==> src/rtl/lcd_dual_view_proc.sv <==
// Dual-window LCD pixel source: one ROM image shown raw on the left and processed on the right.
// Addresses are issued ahead of the scan so ROM data and the gray stage line up with the output register.
module lcd_dual_view_proc #(
  parameter int          IMG_W    = 250,
  parameter int          IMG_H    = 250,
  parameter int          ADDR_W   = 16,
  parameter int          X0_RAW   = 2,
  parameter int          X0_PROC  = 302,
  parameter int          Y0       = 0,
  parameter int          ROM_LAT  = 1,
  parameter logic [23:0] BG_COLOR = 24'hFFFFFF
) (
  input  logic              lcd_pclk,
  input  logic              rst_n,
  input  logic [10:0]       pixel_xpos,
  input  logic [10:0]       pixel_ypos,
  input  logic [10:0]       h_disp,
  input  logic [10:0]       v_disp,
  input  logic [1:0]        mode_sel,
  input  logic [7:0]        thresh,
  output logic [ADDR_W-1:0] rom_addr,
  input  logic [23:0]       rom_rd_data,
  output logic [1:0]        frame_mode,
  output logic [23:0]       pixel_data
);

  localparam int LAT_RAW  = ROM_LAT + 1;
  localparam int LAT_PROC = ROM_LAT + 2;
  localparam int DEPTH    = ROM_LAT + 2;

  typedef struct packed {
    logic hit_raw;
    logic hit_proc;
    logic clip;
  } tag_t;

  int                x_i;
  int                y_i;
  int                hd_i;
  int                vd_i;
  int                row;
  int                col_raw;
  int                col_proc;
  logic              row_ok;
  logic              fetch_raw;
  logic              fetch_proc;
  logic              clip_raw;
  logic              clip_proc;
  logic              at_origin;
  logic [ADDR_W-1:0] addr_next;
  tag_t              tag_new;
  tag_t              tag_pipe [DEPTH];
  logic [7:0]        gray_q;
  logic [7:0]        inv_gray;
  logic [7:0]        thr_q;
  logic [23:0]       rgb_q;
  logic [23:0]       pixel_next;

  // Lookahead fetch: the column is the one that will be on screen LAT clocks from now.
  always_comb begin
    x_i        = int'(pixel_xpos);
    y_i        = int'(pixel_ypos);
    hd_i       = int'(h_disp);
    vd_i       = int'(v_disp);
    row        = y_i - Y0;
    col_raw    = x_i + LAT_RAW - X0_RAW;
    col_proc   = x_i + LAT_PROC - X0_PROC;
    row_ok     = (row >= 0) && (row < IMG_H);
    fetch_raw  = row_ok && (col_raw >= 0) && (col_raw < IMG_W);
    fetch_proc = row_ok && (col_proc >= 0) && (col_proc < IMG_W);
    clip_raw   = (x_i + LAT_RAW >= hd_i) || (y_i >= vd_i);
    clip_proc  = (x_i + LAT_PROC >= hd_i) || (y_i >= vd_i);
    at_origin  = (pixel_xpos == 11'd0) && (pixel_ypos == 11'd0);

    tag_new          = '0;
    tag_new.hit_raw  = fetch_raw;
    tag_new.hit_proc = fetch_proc;
    tag_new.clip     = fetch_raw ? clip_raw : clip_proc;

    addr_next = rom_addr;
    if (fetch_raw) begin
      addr_next = ADDR_W'(row * IMG_W + col_raw);
    end else if (fetch_proc) begin
      addr_next = ADDR_W'(row * IMG_W + col_proc);
    end
  end

  always_ff @(posedge lcd_pclk or negedge rst_n) begin
    if (!rst_n) begin
      for (int i = 0; i < DEPTH; i++) begin
        tag_pipe[i] <= '0;
      end
    end else begin
      tag_pipe[0] <= tag_new;
      for (int i = 1; i < DEPTH; i++) begin
        tag_pipe[i] <= tag_pipe[i-1];
      end
    end
  end

  // Raw pixels use the tag ROM_LAT+1 clocks old; processed pixels one clock older for the gray stage.
  always_comb begin
    inv_gray   = 8'd255 - gray_q;
    pixel_next = BG_COLOR;
    if (tag_pipe[ROM_LAT].hit_raw && !tag_pipe[ROM_LAT].clip) begin
      pixel_next = rom_rd_data;
    end else if (tag_pipe[DEPTH-1].hit_proc && !tag_pipe[DEPTH-1].clip) begin
      case (frame_mode)
        2'd0:    pixel_next = {3{gray_q}};
        2'd1:    pixel_next = {3{inv_gray}};
        2'd2:    pixel_next = (gray_q >= thr_q) ? 24'hFFFFFF : 24'h000000;
        default: pixel_next = rgb_q;
      endcase
    end
  end

  always_ff @(posedge lcd_pclk or negedge rst_n) begin
    if (!rst_n) begin
      rom_addr   <= '0;
      frame_mode <= 2'd0;
      thr_q      <= 8'd128;
      gray_q     <= 8'd0;
      rgb_q      <= 24'd0;
      pixel_data <= BG_COLOR;
    end else begin
      rom_addr   <= addr_next;
      gray_q     <= 8'((16'd76  * {8'd0, rom_rd_data[23:16]}
                      + 16'd150 * {8'd0, rom_rd_data[15:8]}
                      + 16'd29  * {8'd0, rom_rd_data[7:0]}) >> 8);
      rgb_q      <= rom_rd_data;
      pixel_data <= pixel_next;
      if (at_origin) begin
        frame_mode <= mode_sel;
        thr_q      <= thresh;
      end
    end
  end

endmodule

==> config.mk <==
export PLATFORM = asap7
export DESIGN_NAME = lcd_dual_view_proc
export DESIGN_NICKNAME = d
export VERILOG_FILES = /design/src/rtl/lcd_dual_view_proc.sv
export SDC_FILE = /design/constraint.sdc
export NUM_CORES = 1
export LEC_CHECK = 0
export BUFFER_PORTS_ARGS = -buffer_cell BUFx4_ASAP7_75t_R
export CORE_MARGIN = 1
export CORE_UTILIZATION = 50
export CORNER = BC
export CTS_CLUSTER_DIAMETER = 25
export DETAILED_ROUTE_END_ITERATION = 10
export GPL_TIMING_DRIVEN = 0
export PLACE_DENSITY = 0.72
export SYNTH_ARGS = -nofsm -noshare
export SYNTH_HDL_FRONTEND = slang
export SYNTH_SLANG_ARGS = --single-unit
==> constraint.sdc <==
# times in ps, capacitances in fF
create_clock -name lcd_pclk -period 880 [get_ports lcd_pclk]
set_input_delay 88 -clock lcd_pclk [delete_from_list [all_inputs] [get_ports lcd_pclk]]
set_output_delay 88 -clock lcd_pclk [all_outputs]
set_load 2 [all_outputs]
Yosys cells after proc, flatten, opt, wreduce, memory -nomap -nowiden. Cells that the tools add are included.

$add $sub $neg: 9. Multiply operators: 4. Div/mod/pow operators: 0. Magnitude comparators: 10. Equality and inequality tests: 2. Shift operators: 0. Multiplexer cells: 7. Bitwise gates (word level): 0. Reduce and logical (&&, ||, !) cells: 16.

Operator list (number): 24-bit 2-to-1 mux (3); 24-bit case mux with 3 select lines (1); 16-bit by 13-bit adder with 16-bit output (3); 16-bit 2-to-1 mux (2); 13-bit by 1-bit >= comparator with 1-bit output (second input constant) (2); 13-bit by 9-bit < comparator with 1-bit output (second input constant) (2); 5-bit by 8-bit multiplier with 13-bit output (first input constant) (2); 11-bit by 2-bit adder with 12-bit output (second input constant) (2); 12-bit by 11-bit >= comparator with 1-bit output (2); 11-bit zero test (2); 15-bit by 16-bit adder with 16-bit output (1); 11-bit by 7-bit multiplier with 15-bit output (second input constant) (1); 7-bit by 8-bit multiplier with 15-bit output (first input constant) (1); 12-bit by 2-bit subtractor with 13-bit output (second input constant) (1); 12-bit by 9-bit subtractor with 13-bit output (second input constant) (1); 11-bit by 1-bit >= comparator with 1-bit output (second input constant) (1); 11-bit >= comparator (1); 11-bit by 8-bit < comparator with 1-bit output (second input constant) (1); 8-bit >= comparator (1); 1-bit logical AND (8); 8-bit subtractor (first input constant) (1); 2-bit by 1-bit == test with 1-bit output (second input constant) (1); 2-bit == test (second input constant) (1); 1-bit zero test (2); 4 further kinds (5).

Register bits after elaboration: 90. Latch bits: 0. Bits in writable memories: 0. Bits in read-only memories: 0. Bits of input ports: 80. Output and inout port bits: 42. Logic and storage cells: 62. Memories: 0.

Logic depth before layout (Yosys ltp). Gate-level depths: netlist of run 1.

Depth in word-level cells: 7. Depth in mapped cells: 25. Mapped depth without buffers: 24.

Worst setup path after synthesis of run 1. No wires, ideal clock.

Path kind: input to register. Start point: in pixel_ypos[3]. End point: reg rom_addr[15]. Library setup time: 14.8 ps. Arrival: 693.4 ps. Required time: 865.2 ps. Slack: 171.9 ps. Cell stages on the path: 23. Buffers on the path: 1. Path through: BUFx3 INVx1 FAx1 FAx1 FAx1 FAx1 FAx1 FAx1 MAJx2 MAJx2 NOR2x1 OA21x2 AO21x1 AO22x1 FAx1 XNOR2x2 XNOR2x2 XNOR2x2 XOR2x2 XNOR2x2 NAND2x1 AO211x2 OA211x2.

Longest elaborated chain between the ends: 5. Elaborated cells between the ends (all ways): 13. Classes of those cells: 2 x add/sub; 1 x mul; 2 x order compare; 2 x mux; 6 x reduce/logical.

Ends and longest elaborated chain: from (decl) (RTL line 16) `input logic [10:0] pixel_ypos,`; parallel branches: the longest is 5 deep, another holds 16-bit by 13-bit adder with 16-bit output; to (signal assigned) (RTL line 126) `rom_addr <= addr_next;`; to (decl) (RTL line 21) `output logic [ADDR_W-1:0] rom_addr,`.

Several ways; the timed one is not identified. The select of a mux whose other input is x is not followed. A chain may end at the register's enable or synchronous reset.

Worst setup path in the final report of run 1. Ends and elaborated chain as after synthesis.

==> impl_metrics.tcl, run 1 <==
set metrics [dict create \
    gpl.final_weighted_congestion 0.5795 \
    nets 1406 \
    hold_depth 1 \
    powerDensity_nw_per_um2 8417 \
    min_to "tag_pipe[3]" \
    postCtsSetupBuffers 0 \
    synth_cell_types 48 \
    cts_tree "built" \
    p_sw_uw 557.2 \
    hpwl_um 2136 \
    synth_xor_area_frac 0.1717 \
    initial_core_util 0.5077 \
    grt_start_max_net_pins 91 \
    internal-power_uw 788.4 \
    post-route-period-util 0.8114 \
    detail_route.drc_violations 0 \
    ys_seq_area_frac 0.2461 \
    required_ps 917 \
    status "complete, no violations" \
    synthArstFlopShare 1.000 \
    synth_top_area_frac 0.2461 \
    ys_ff_latch 90 \
    die_w_um 18.65 \
    yosysWarnings 1 \
    clock_sinks 90 \
    critPathLaunchType "input pin" \
    swShare 0.4140 \
    setup_tns_ps 0 \
    overflow 0 \
    crit_buf_inv 3 \
    portBuffers 114 \
    synth_top_area_cell "DFFASRHQNx1" \
    crit_top_cell "FAx1" \
    max_freq_ghz 1.401 \
    syn_avg_cell_area_um2 0.1343 \
    wire_per_inst_um 1.848 \
    whs_ps 28.12 \
    synth_area_leaders "DFFASRHQNx1 (25%), FAx1 (12%), XNOR2x2 (11%)" \
    hold_class "reg -> reg" \
    relSlewSlack 0.2775 \
    synth.most_common_cell "INVx1" \
    clockRootBuffer "BUFx4" \
    clock_power_share 0.073 \
    r2r-end "pixel_data[18]" \
    grt_pass1_vias 8853 \
    ant_nets 0 \
    worst_path_dominant_cell_family "adder cells" \
    cts_resized 0 \
    p_seq_frac 0.140 \
    reg2regPathDepth 10 \
    drv_cap 0 \
    layout-drive-gt1-share 0.4189 \
    comb_power_share 0.787 \
    final.setup.worst_slack_ps 166.0 \
    finalWirelength_um 2537 \
    vias_per_cell 6.733 \
    rows 61 \
    cts_hold_buf 0 \
    die_h_um 18.65 \
    clk_path_buf_depth 2 \
    crit_chain "BUFx4, BUFx3, INVx1, FAx1, FAx1, FAx1, FAx1, FAx1, FAx1, MAJx2, MAJx2, NOR2x1, OA21x2, AO21x1, AO22x1, FAx1, XNOR2x2, XNOR2x2, XNOR2x2, XOR2x2, XNOR2x2, NAND2x1, AO211x2, OA211x2" \
    synthTopCellsByCount "INVx1 (177), XNOR2x2 (96), DFFASRHQNx1 (90)" \
    antenna_cells 0 \
    crit_path_top_delay_cell "FAx1" \
    cp_slowest_stage_delay_ps 56 \
    gr-usage-all-layers 0.09180 \
    dp_slack_ps 114.0 \
    hp-start "tag_pipe[6]" \
    netlist_area_um2 138.6 \
    syn2layout_area_growth_pct 15.34 \
    ir_drop_mv 3.857 \
    tightest_slew_ps 231.2 \
    grt_setup_unrepaired "no" \
    grt_pass1_wl_um 4233 \
    synth_fa_ha_area_frac 0.1642 \
    drt_iter0_markers 274 \
    r2r_start "gray_q[1]" \
    finalMaxSlewViolations 0 \
    synth_flop_cell "DFFASRHQNx1" \
    dr.pass1.iters 4 \
    setup_viol 0 \
    io_pins 122 \
    synth-compound-area-share 0.1659 \
    hold_violations 0 \
    coreArea_um2 273.0 \
    clock_latency_ps 50 \
    h-tree-depth 3 \
    p_total_uw 1346 \
    syn_inst 1032 \
    cts_made_buffers 9 \
    critical_path_class "in -> reg" \
    period_minus_slack_ps 714.0 \
    vias 9244 \
    path_clk_slew_ps 23 \
    arrival_ps 751 \
    r2r_setup_slack_ps 617 \
    path_max_fanout 9 \
    synth-simple-area-share 0.1636 \
    die_area_um2 347.8 \
    finClkSkew_ps 3.865 \
    synth_comb_area_leader "XOR/XNOR gates" \
    cp-end-kind "register" \
    p_leak_uw 0.1059 \
]
-- logic make-up after synthesis --
group           count (synthesis)
compound gates                193
flops                          90
fa+ha+maj                     129
other cells                     1
simple gates                  243
buf+inv                       228
xor+xnor                      148
-- registers in the layout, indices dropped and copies added (netlist names) --
register	count
rom_addr	16
gray_q	8
pixel_data	24
rgb_q	24
frame_mode	2
tag_pipe	8
thr_q	8
-- worst max-delay path by stage --
stage | from | end | slack [ps] | cells after the start
floorplan | pixel_ypos[3] | rom_addr[15] | 172 | 23
global route | pixel_ypos[3] | rom_addr[15] | 144 | 24
finish | pixel_ypos[3] | rom_addr[15] | 166 | 24
global placement | pixel_ypos[3] | rom_addr[15] | 118 | 24
CTS | pixel_ypos[3] | rom_addr[15] | 166 | 24
detailed placement | pixel_ypos[3] | rom_addr[15] | 114 | 24
-- layout by cell type, fill, tap and decap left out, types with 44 or more instances in the layout --
cell type / count
XNOR2x2: 96
NOR2x1: 46
XOR2x2: 48
AO21x1: 62
DFFASRHQNx1: 90
BUFx4: 123
MAJx2: 49
FAx1: 80
AND2x2: 44
NAND2x1: 58
INVx1: 177
TIEHIx1: 90
-- through the flow --
stage                     instance area, µm²  instances    util
after floorplan                        142.5       1121       -
after global placement                 157.7       1357  0.5776
after detailed placement               157.7       1357  0.5776
after CTS                              159.9       1373  0.5855
after global routing                   159.9       1373  0.5855
final                                  159.9       1373  0.5855
-- power groups by stage --
stage / sequential, µW / combinational, µW / clock [µW]
floorplan: 191 / 953 / 0
global placement: 193 / 1060 / 0
detailed placement: 193 / 1060 / 0
CTS: 189 / 1070 / 98.9
global route: 190 / 1110 / 103
finish: 188 / 1060 / 97.8
-- final cells by class --
class / count / area (µm²)
tie cells: 90 / 3.937
well taps: 122 / 3.558
clock inverters: 6 / 1.079
plain buffers: 50 / 4.403
fillers: 1415 / 113.2
repair buffers: 114 / 11.63
inverters: 178 / 7.829
clock buffers: 10 / 1.094
multi-input cells: 713 / 92.22
flip-flops and latches: 90 / 34.12
-- worst register-to-register path, delay by kind of cell, from the launching register on --
family	cells	stage delay, ps
buf+inv	1	13
compound gates	5	114
flops	1	49
fa+ha+maj	4	75
-- metal layers --
| metal | wire length [µm] | track usage |
|---|---|---|
| M6 | 0 | 0 |
| M4 | 221 | 0.01937 |
| M3 | 1345 | 0.1976 |
| M2 | 903 | 0.2094 |
| M7 | 0 | 0 |
| M5 | 67 | 0.01992 |
No activity file was read; power rests on OpenSTA's default activity.
==> run 2, diff against run 1 <==
- clock period: 880 -> 680 ps (I/O delays scaled with it)
==> run 2 against run 1 <==
Effect of this change:
- sequential power up 30%
- final cell count grew 0.22%
- register-to-register slack got worse by 200 ps
- sequential share of layout area is essentially flat
- die area stayed put
- clock skew up 0.55 ps
- power increased by 29%
- sequential cell count did not move
- largest power group unchanged
==> impl_metrics.tcl, run 2 (synthesis results as in run 1) <==
set metrics [dict create \
    status "complete, no violations" \
    grt_start_max_net_pins 91 \
    finClkSkew_ps 4.419 \
    grt_pass1_vias 8948 \
    final_cell_area_um2 160.2 \
    required_ps 718 \
    powerDensity_nw_per_um2 10850 \
    io_pins 122 \
    layout-drive-gt1-share 0.4226 \
    setup_viol 0 \
    nets 1409 \
    critical_path_class "in -> reg" \
    crit_path_top_delay_cell "FAx1" \
    die_w_um 18.65 \
    p_total_uw 1737 \
    finalWirelength_um 2541 \
    clockRootBuffer "BUFx4" \
    clk_path_buf_depth 2 \
    fillers 1456 \
    cp-end-kind "register" \
    vias_per_cell 6.747 \
    path_max_fanout 9 \
    p_leak_uw 0.1062 \
    dp.cells 1357 \
    crit_chain "BUFx4, INVx4, FAx1, FAx1, FAx1, FAx1, FAx1, FAx1, MAJx2, MAJx2, NOR2x1, OA21x2, AO21x1, AO22x1, FAx1, XNOR2x2, XNOR2x2, XNOR2x2, XOR2x2, XNOR2x2, NAND2x1, AO211x2, OA211x2" \
    p_sw_uw 718.4 \
    h-tree-depth 3 \
    worst_path_dominant_cell_family "adder cells" \
    cts_tree "built" \
    arrival_ps 697 \
    antenna_cells 0 \
    coreArea_um2 273.0 \
    tightest_slew_ps 231.9 \
    cp_slowest_stage_delay_ps 61 \
    clock_power_share 0.070 \
    critPathLaunchType "input pin" \
    cts_made_buffers 9 \
    period_minus_slack_ps 658.8 \
    vias 9284 \
    gpl.final_weighted_congestion 0.5780 \
    portBuffers 114 \
    detail_route.drc_violations 0 \
    die_h_um 18.65 \
    rows 61 \
    overflow 0 \
    hpwl_um 2124 \
    multiInputGateArea_um2 92.22 \
    final_cell_mix "INVx1 (174), BUFx4 (122), XNOR2x2 (96)" \
    swShare 0.4136 \
    gr-usage-all-layers 0.09186 \
    dr.pass1.iters 4 \
    post-route-period-util 0.9689 \
    syn2layout_area_growth_pct 15.55 \
    hold_violations 0 \
    initial_core_util 0.5077 \
    path_clk_slew_ps 24 \
    internal-power_uw 1019 \
    max_freq_ghz 1.518 \
    crit_top_cell "FAx1" \
    die_area_um2 347.8 \
    ant_nets 0 \
    comb_power_share 0.790 \
    hold_class "in -> reg" \
    crit_buf_inv 2 \
    final-seq-area_um2 34.12 \
    ir_drop_mv 4.352 \
    dpl-instance-area_um2 157.7 \
    p_seq_frac 0.140 \
    grt_setup_unrepaired "no" \
    clock_latency_ps 51 \
    relSlewSlack 0.2753 \
    drt_iter0_markers 210 \
    finalMaxSlewViolations 0 \
    final_cells 1376 \
    layout_commonest_cell "INVx1" \
    utilization 0.5866 \
    grt_pass1_wl_um 4207 \
    clock_sinks 90 \
    drv_cap 0 \
    reg_top3 "pixel_data (24), rgb_q (24), rom_addr (16)" \
    setup_tns_ps 0 \
    wire_per_inst_um 1.847 \
]
run 2: layout make-up:
cell class / count / area share
timing repair buffer: 119 / 0.07547
tie: 90 / 0.02458
multi-input combinational: 713 / 0.5758
inverter: 178 / 0.04961
sequential: 90 / 0.2130
buffer: 48 / 0.02640
clock buffer: 9 / 0.005735
clock inverter: 7 / 0.007192
tap: 122 / 0.02221
run 2: repair_timing:
| action | CTS | global route |
|---|---|---|
| hold buffers | 0 | 0 |
| setup buffers | 0 | 5 |
| setup endpoints to repair | 0 | 1 |
| resized for setup | 0 | 8 |
run 2: power by group through the flow:
stage / registers (µW) / logic, µW / clock network, µW
global placement: 249 / 1370 / 0
floorplan: 247 / 1230 / 0
detailed placement: 250 / 1370 / 0
CTS: 244 / 1380 / 122
global route: 246 / 1440 / 129
finish: 244 / 1370 / 121
run 2: worst reg2reg max path, delay by kind of cell (launching register included):
family | cells | stage delay (ps)
flops | 1 | 49
buf+inv | 1 | 13
fa+ha+maj | 4 | 75
compound gates | 5 | 113
run 2: final timing paths:
kind | start | to | slack [ps] | depth (start not counted)
max | pixel_ypos[1] | rom_addr[15] | 21 | 23
min reg2reg | tag_pipe[6] | tag_pipe[3] | 28 | 1
max reg2reg | gray_q[1] | pixel_data[2] | 419 | 10
min | rom_rd_data[8] | rgb_q[8] | 19 | 1
max in group asynchronous | rst_n | thr_q[7] | 549 | 1
min in group asynchronous | rst_n | rgb_q[0] | 42 | 1
run 2: stage by stage:
stage / hold WS, ps / setup slack (ps)
2_1_floorplan: 30.83 / 2.986
3_3_place_gp: 30.88 / -49.03
3_5_place_dp: 31.05 / -51.18
4_1_cts: 17.33 / 3.133
5_1_grt: 15.36 / 0.7165
6_report: 18.74 / 21.17
run 2: per-layer routing:
| layer | up-vias | wire (µm) | track usage | part of all wire |
|---|---|---|---|---|
| M7 | - | 0 | 0 | 0 |
| M6 | 0 | 0 | 0 | 0 |
| M5 | 0 | 79 | 0.02357 | 0.031 |
| M4 | 76 | 213 | 0.01722 | 0.084 |
| M3 | 443 | 1341 | 0.1967 | 0.53 |
| M2 | 5268 | 906 | 0.2095 | 0.36 |
| M1 | 3497 | - | - | - |
==> run 3, diff against run 2 <==
- ABC_AREA: unset -> 1
- CAP_MARGIN: unset -> 20
- CTS_BUF_LIST: unset -> BUFx2_ASAP7_75t_R BUFx4_ASAP7_75t_R BUFx8_ASAP7_75t_R
- PLACE_DENSITY: 0.72 -> 0.71
==> run 3 against run 2 <==
Effect of this change:
- sequential share of layout area down 0.17 points
- via count down 0.32%
- critical path depth shrank 2
- register-to-register slack gained 29 ps
- power increased by 2.7%
- maximum frequency up 7.2%
- clock skew shrank 1.3 ps
- sequential power about the same
- first-iteration DRC count decreased by 23%
- core utilization is 0.087 points higher
- largest cell class unchanged
- largest power group unchanged
==> impl_metrics.tcl, run 3 <==
set metrics [dict create \
    status "complete, no violations" \
    grt_pass1_vias 9019 \
    layout-drive-gt1-share 0.3598 \
    post-route-period-util 0.9034 \
    arrival_ps 649 \
    finalWirelength_um 2535 \
    powerDensity_nw_per_um2 11040 \
    ant_nets 0 \
    syn_inst 1095 \
    synthTopCellsByCount "INVx1 (217), XOR2x2 (104), DFFASRHQNx1 (90)" \
    ir_drop_mv 5.178 \
    cts_made_buffers 9 \
    grt_start_max_net_pins 91 \
    final-seq-area_um2 34.12 \
    setup_tns_ps 0 \
    hold_violations 0 \
    multiInputGateArea_um2 92.98 \
    postCtsSetupBuffers 0 \
    synth_top_area_frac 0.2442 \
    synthArstFlopShare 1.000 \
    hpwl_um 2204 \
    h-tree-depth 3 \
    portBuffers 120 \
    reg_top3 "pixel_data (24), rgb_q (24), rom_addr (16)" \
    tightest_slew_ps 189.6 \
    initial_core_util 0.5085 \
    setup_viol 0 \
    gr-usage-all-layers 0.09256 \
    synth_top_area_cell "DFFASRHQNx1" \
    detail_route.drc_violations 0 \
    vias_per_cell 6.417 \
    grt_pass1_wl_um 4236 \
    clock_latency_ps 49 \
    drt_iter0_markers 162 \
    vias 9254 \
    gpl.final_weighted_congestion 0.5591 \
    clock_sinks 90 \
    dr.pass1.iters 4 \
    hold_class "in -> reg" \
    nets 1475 \
    io_pins 122 \
    critical_path_class "in -> reg" \
    grt_setup_unrepaired "no" \
    clk_path_buf_depth 2 \
    required_ps 715 \
    synth_flop_cell "DFFASRHQNx1" \
    netlist_area_um2 139.7 \
    die_area_um2 350.3 \
    finalMaxSlewViolations 0 \
    drv_cap 0 \
    cts_resized 0 \
    path_max_fanout 8 \
    fillers 1528 \
    synth_area_leaders "DFFASRHQNx1 (24%), XOR2x2 (12%), FAx1 (12%)" \
    coreArea_um2 274.8 \
    overflow 0 \
    wire_per_inst_um 1.758 \
    synth.most_common_cell "INVx1" \
    layout_commonest_cell "INVx1" \
    syn2layout_area_growth_pct 15.54 \
    p_leak_uw 0.1070 \
    r2r_setup_slack_ps 449 \
    yosysWarnings 1 \
    die_w_um 18.72 \
    cp-end-kind "register" \
    die_h_um 18.72 \
    syn_avg_cell_area_um2 0.1276 \
    path_clk_slew_ps 23 \
    finClkSkew_ps 3.129 \
    clockRootBuffer "BUFx4" \
    synth_cell_types 42 \
    whs_ps 19.01 \
    antenna_cells 0 \
    cts_hold_buf 0 \
    final_cell_mix "INVx1 (217), BUFx4 (129), XOR2x2 (104)" \
    rows 61 \
    period_minus_slack_ps 614.3 \
    ys_seq_area_frac 0.2442 \
    ys_ff_latch 90 \
    cts_tree "built" \
    relSlewSlack 0.4076 \
    max_freq_ghz 1.628 \
    critPathLaunchType "input pin" \
]
[run 3: changes by cell type after synthesis, moves of 26 or more]
cell     change
XNOR2x2     -69
XOR2x2      +56
INVx1       +40
MAJx2       -39
NOR2x1      +34
OAI21x1     +29
AOI21x1     +28
OA21x2      +28
AOI22x1     +27
OA22x2      -27
NAND2x1     +26
[run 3: cell families (layout without fill, tap and decap cells)]
group,Yosys count,after routing,share of synthesized area
flops,90,90,0.2442
buf+inv,258,394,0.09015
compound gates,239,239,0.1933
fa+ha+maj,90,90,0.1263
xor+xnor,138,138,0.1591
simple gates,279,279,0.1867
other cells,1,90,0.0003130
[run 3: worst paths after layout]
path / start / endpoint / cells past startpoint
worst min-delay path: rom_rd_data[14] / rgb_q[14] / 1
min in group asynchronous: rst_n / rgb_q[12] / 1
max in group asynchronous: rst_n / thr_q[7] / 1
worst max-delay path: pixel_ypos[3] / rom_addr[15] / 21
worst min register to register: tag_pipe[6] / tag_pipe[3] / 1
worst max register to register: gray_q[0] / pixel_data[6] / 10
[run 3: final cells by class]
| cell class | instances | share of cell area |
|---|---|---|
| clock buffers | 11 | 0.007857 |
| clock inverters | 5 | 0.004606 |
| tie cells | 90 | 0.02438 |
| plain buffers | 31 | 0.01544 |
| well taps | 122 | 0.02204 |
| multi-input cells | 746 | 0.5759 |
| flip-flops and latches | 90 | 0.2113 |
| repair buffers | 120 | 0.07586 |
| inverters | 227 | 0.06258 |
[run 3: power by group]
| part | internal [µW] | switching (µW) | total [µW] |
|---|---|---|---|
| clock network | 51.4 | 76.6 | 128 |
| registers | 226 | 14.6 | 241 |
| logic | 700 | 714 | 1410 |
| total | 978 | 805 | 1780 |
[run 3: through the flow]
| step | cells | cell area (µm²) | worst slack [ps] | total power (µW) | utilization |
|---|---|---|---|---|---|
| final | 1442 | 161.4 | 65.67 | 1783 | 0.5875 |
| after CTS | 1442 | 161.4 | 59.52 | 1796 | 0.5875 |
| after global routing | 1442 | 161.4 | 44.90 | 1864 | 0.5875 |
| after detailed placement | 1426 | 159.4 | 8.749 | 1672 | 0.5801 |
| after floorplan | 1184 | 143.6 | 75.47 | 1519 | - |
| after global placement | 1426 | 159.4 | 12.05 | 1663 | 0.5801 |
[run 3: layer usage]
metal  track usage  vias up  wire length, µm  part of all wire
M7               0        -                0                 0
M6               0        0                0                 0
M5         0.01761        0               62             0.024
M4         0.02111       79              240             0.095
M3          0.1951      433             1305              0.51
M2          0.2176     5171              925              0.36
M1               -     3571                -                 -
[run 3: critical path: stages]
cell	delay [ps]
BUFx4	18
BUFx2	23
INVx1	27
FAx1	58
FAx1	55
FAx1	53
FAx1	57
FAx1	38
FAx1	20
INVx1	14
AO21x1	16
AO21x1	17
NAND2x1	9
AOI22x1	13
FAx1	54
XOR2x2	38
NOR2x1	14
AOI21x1	12
OAI21x1	12
XOR2x1	19
OAI21x1	9
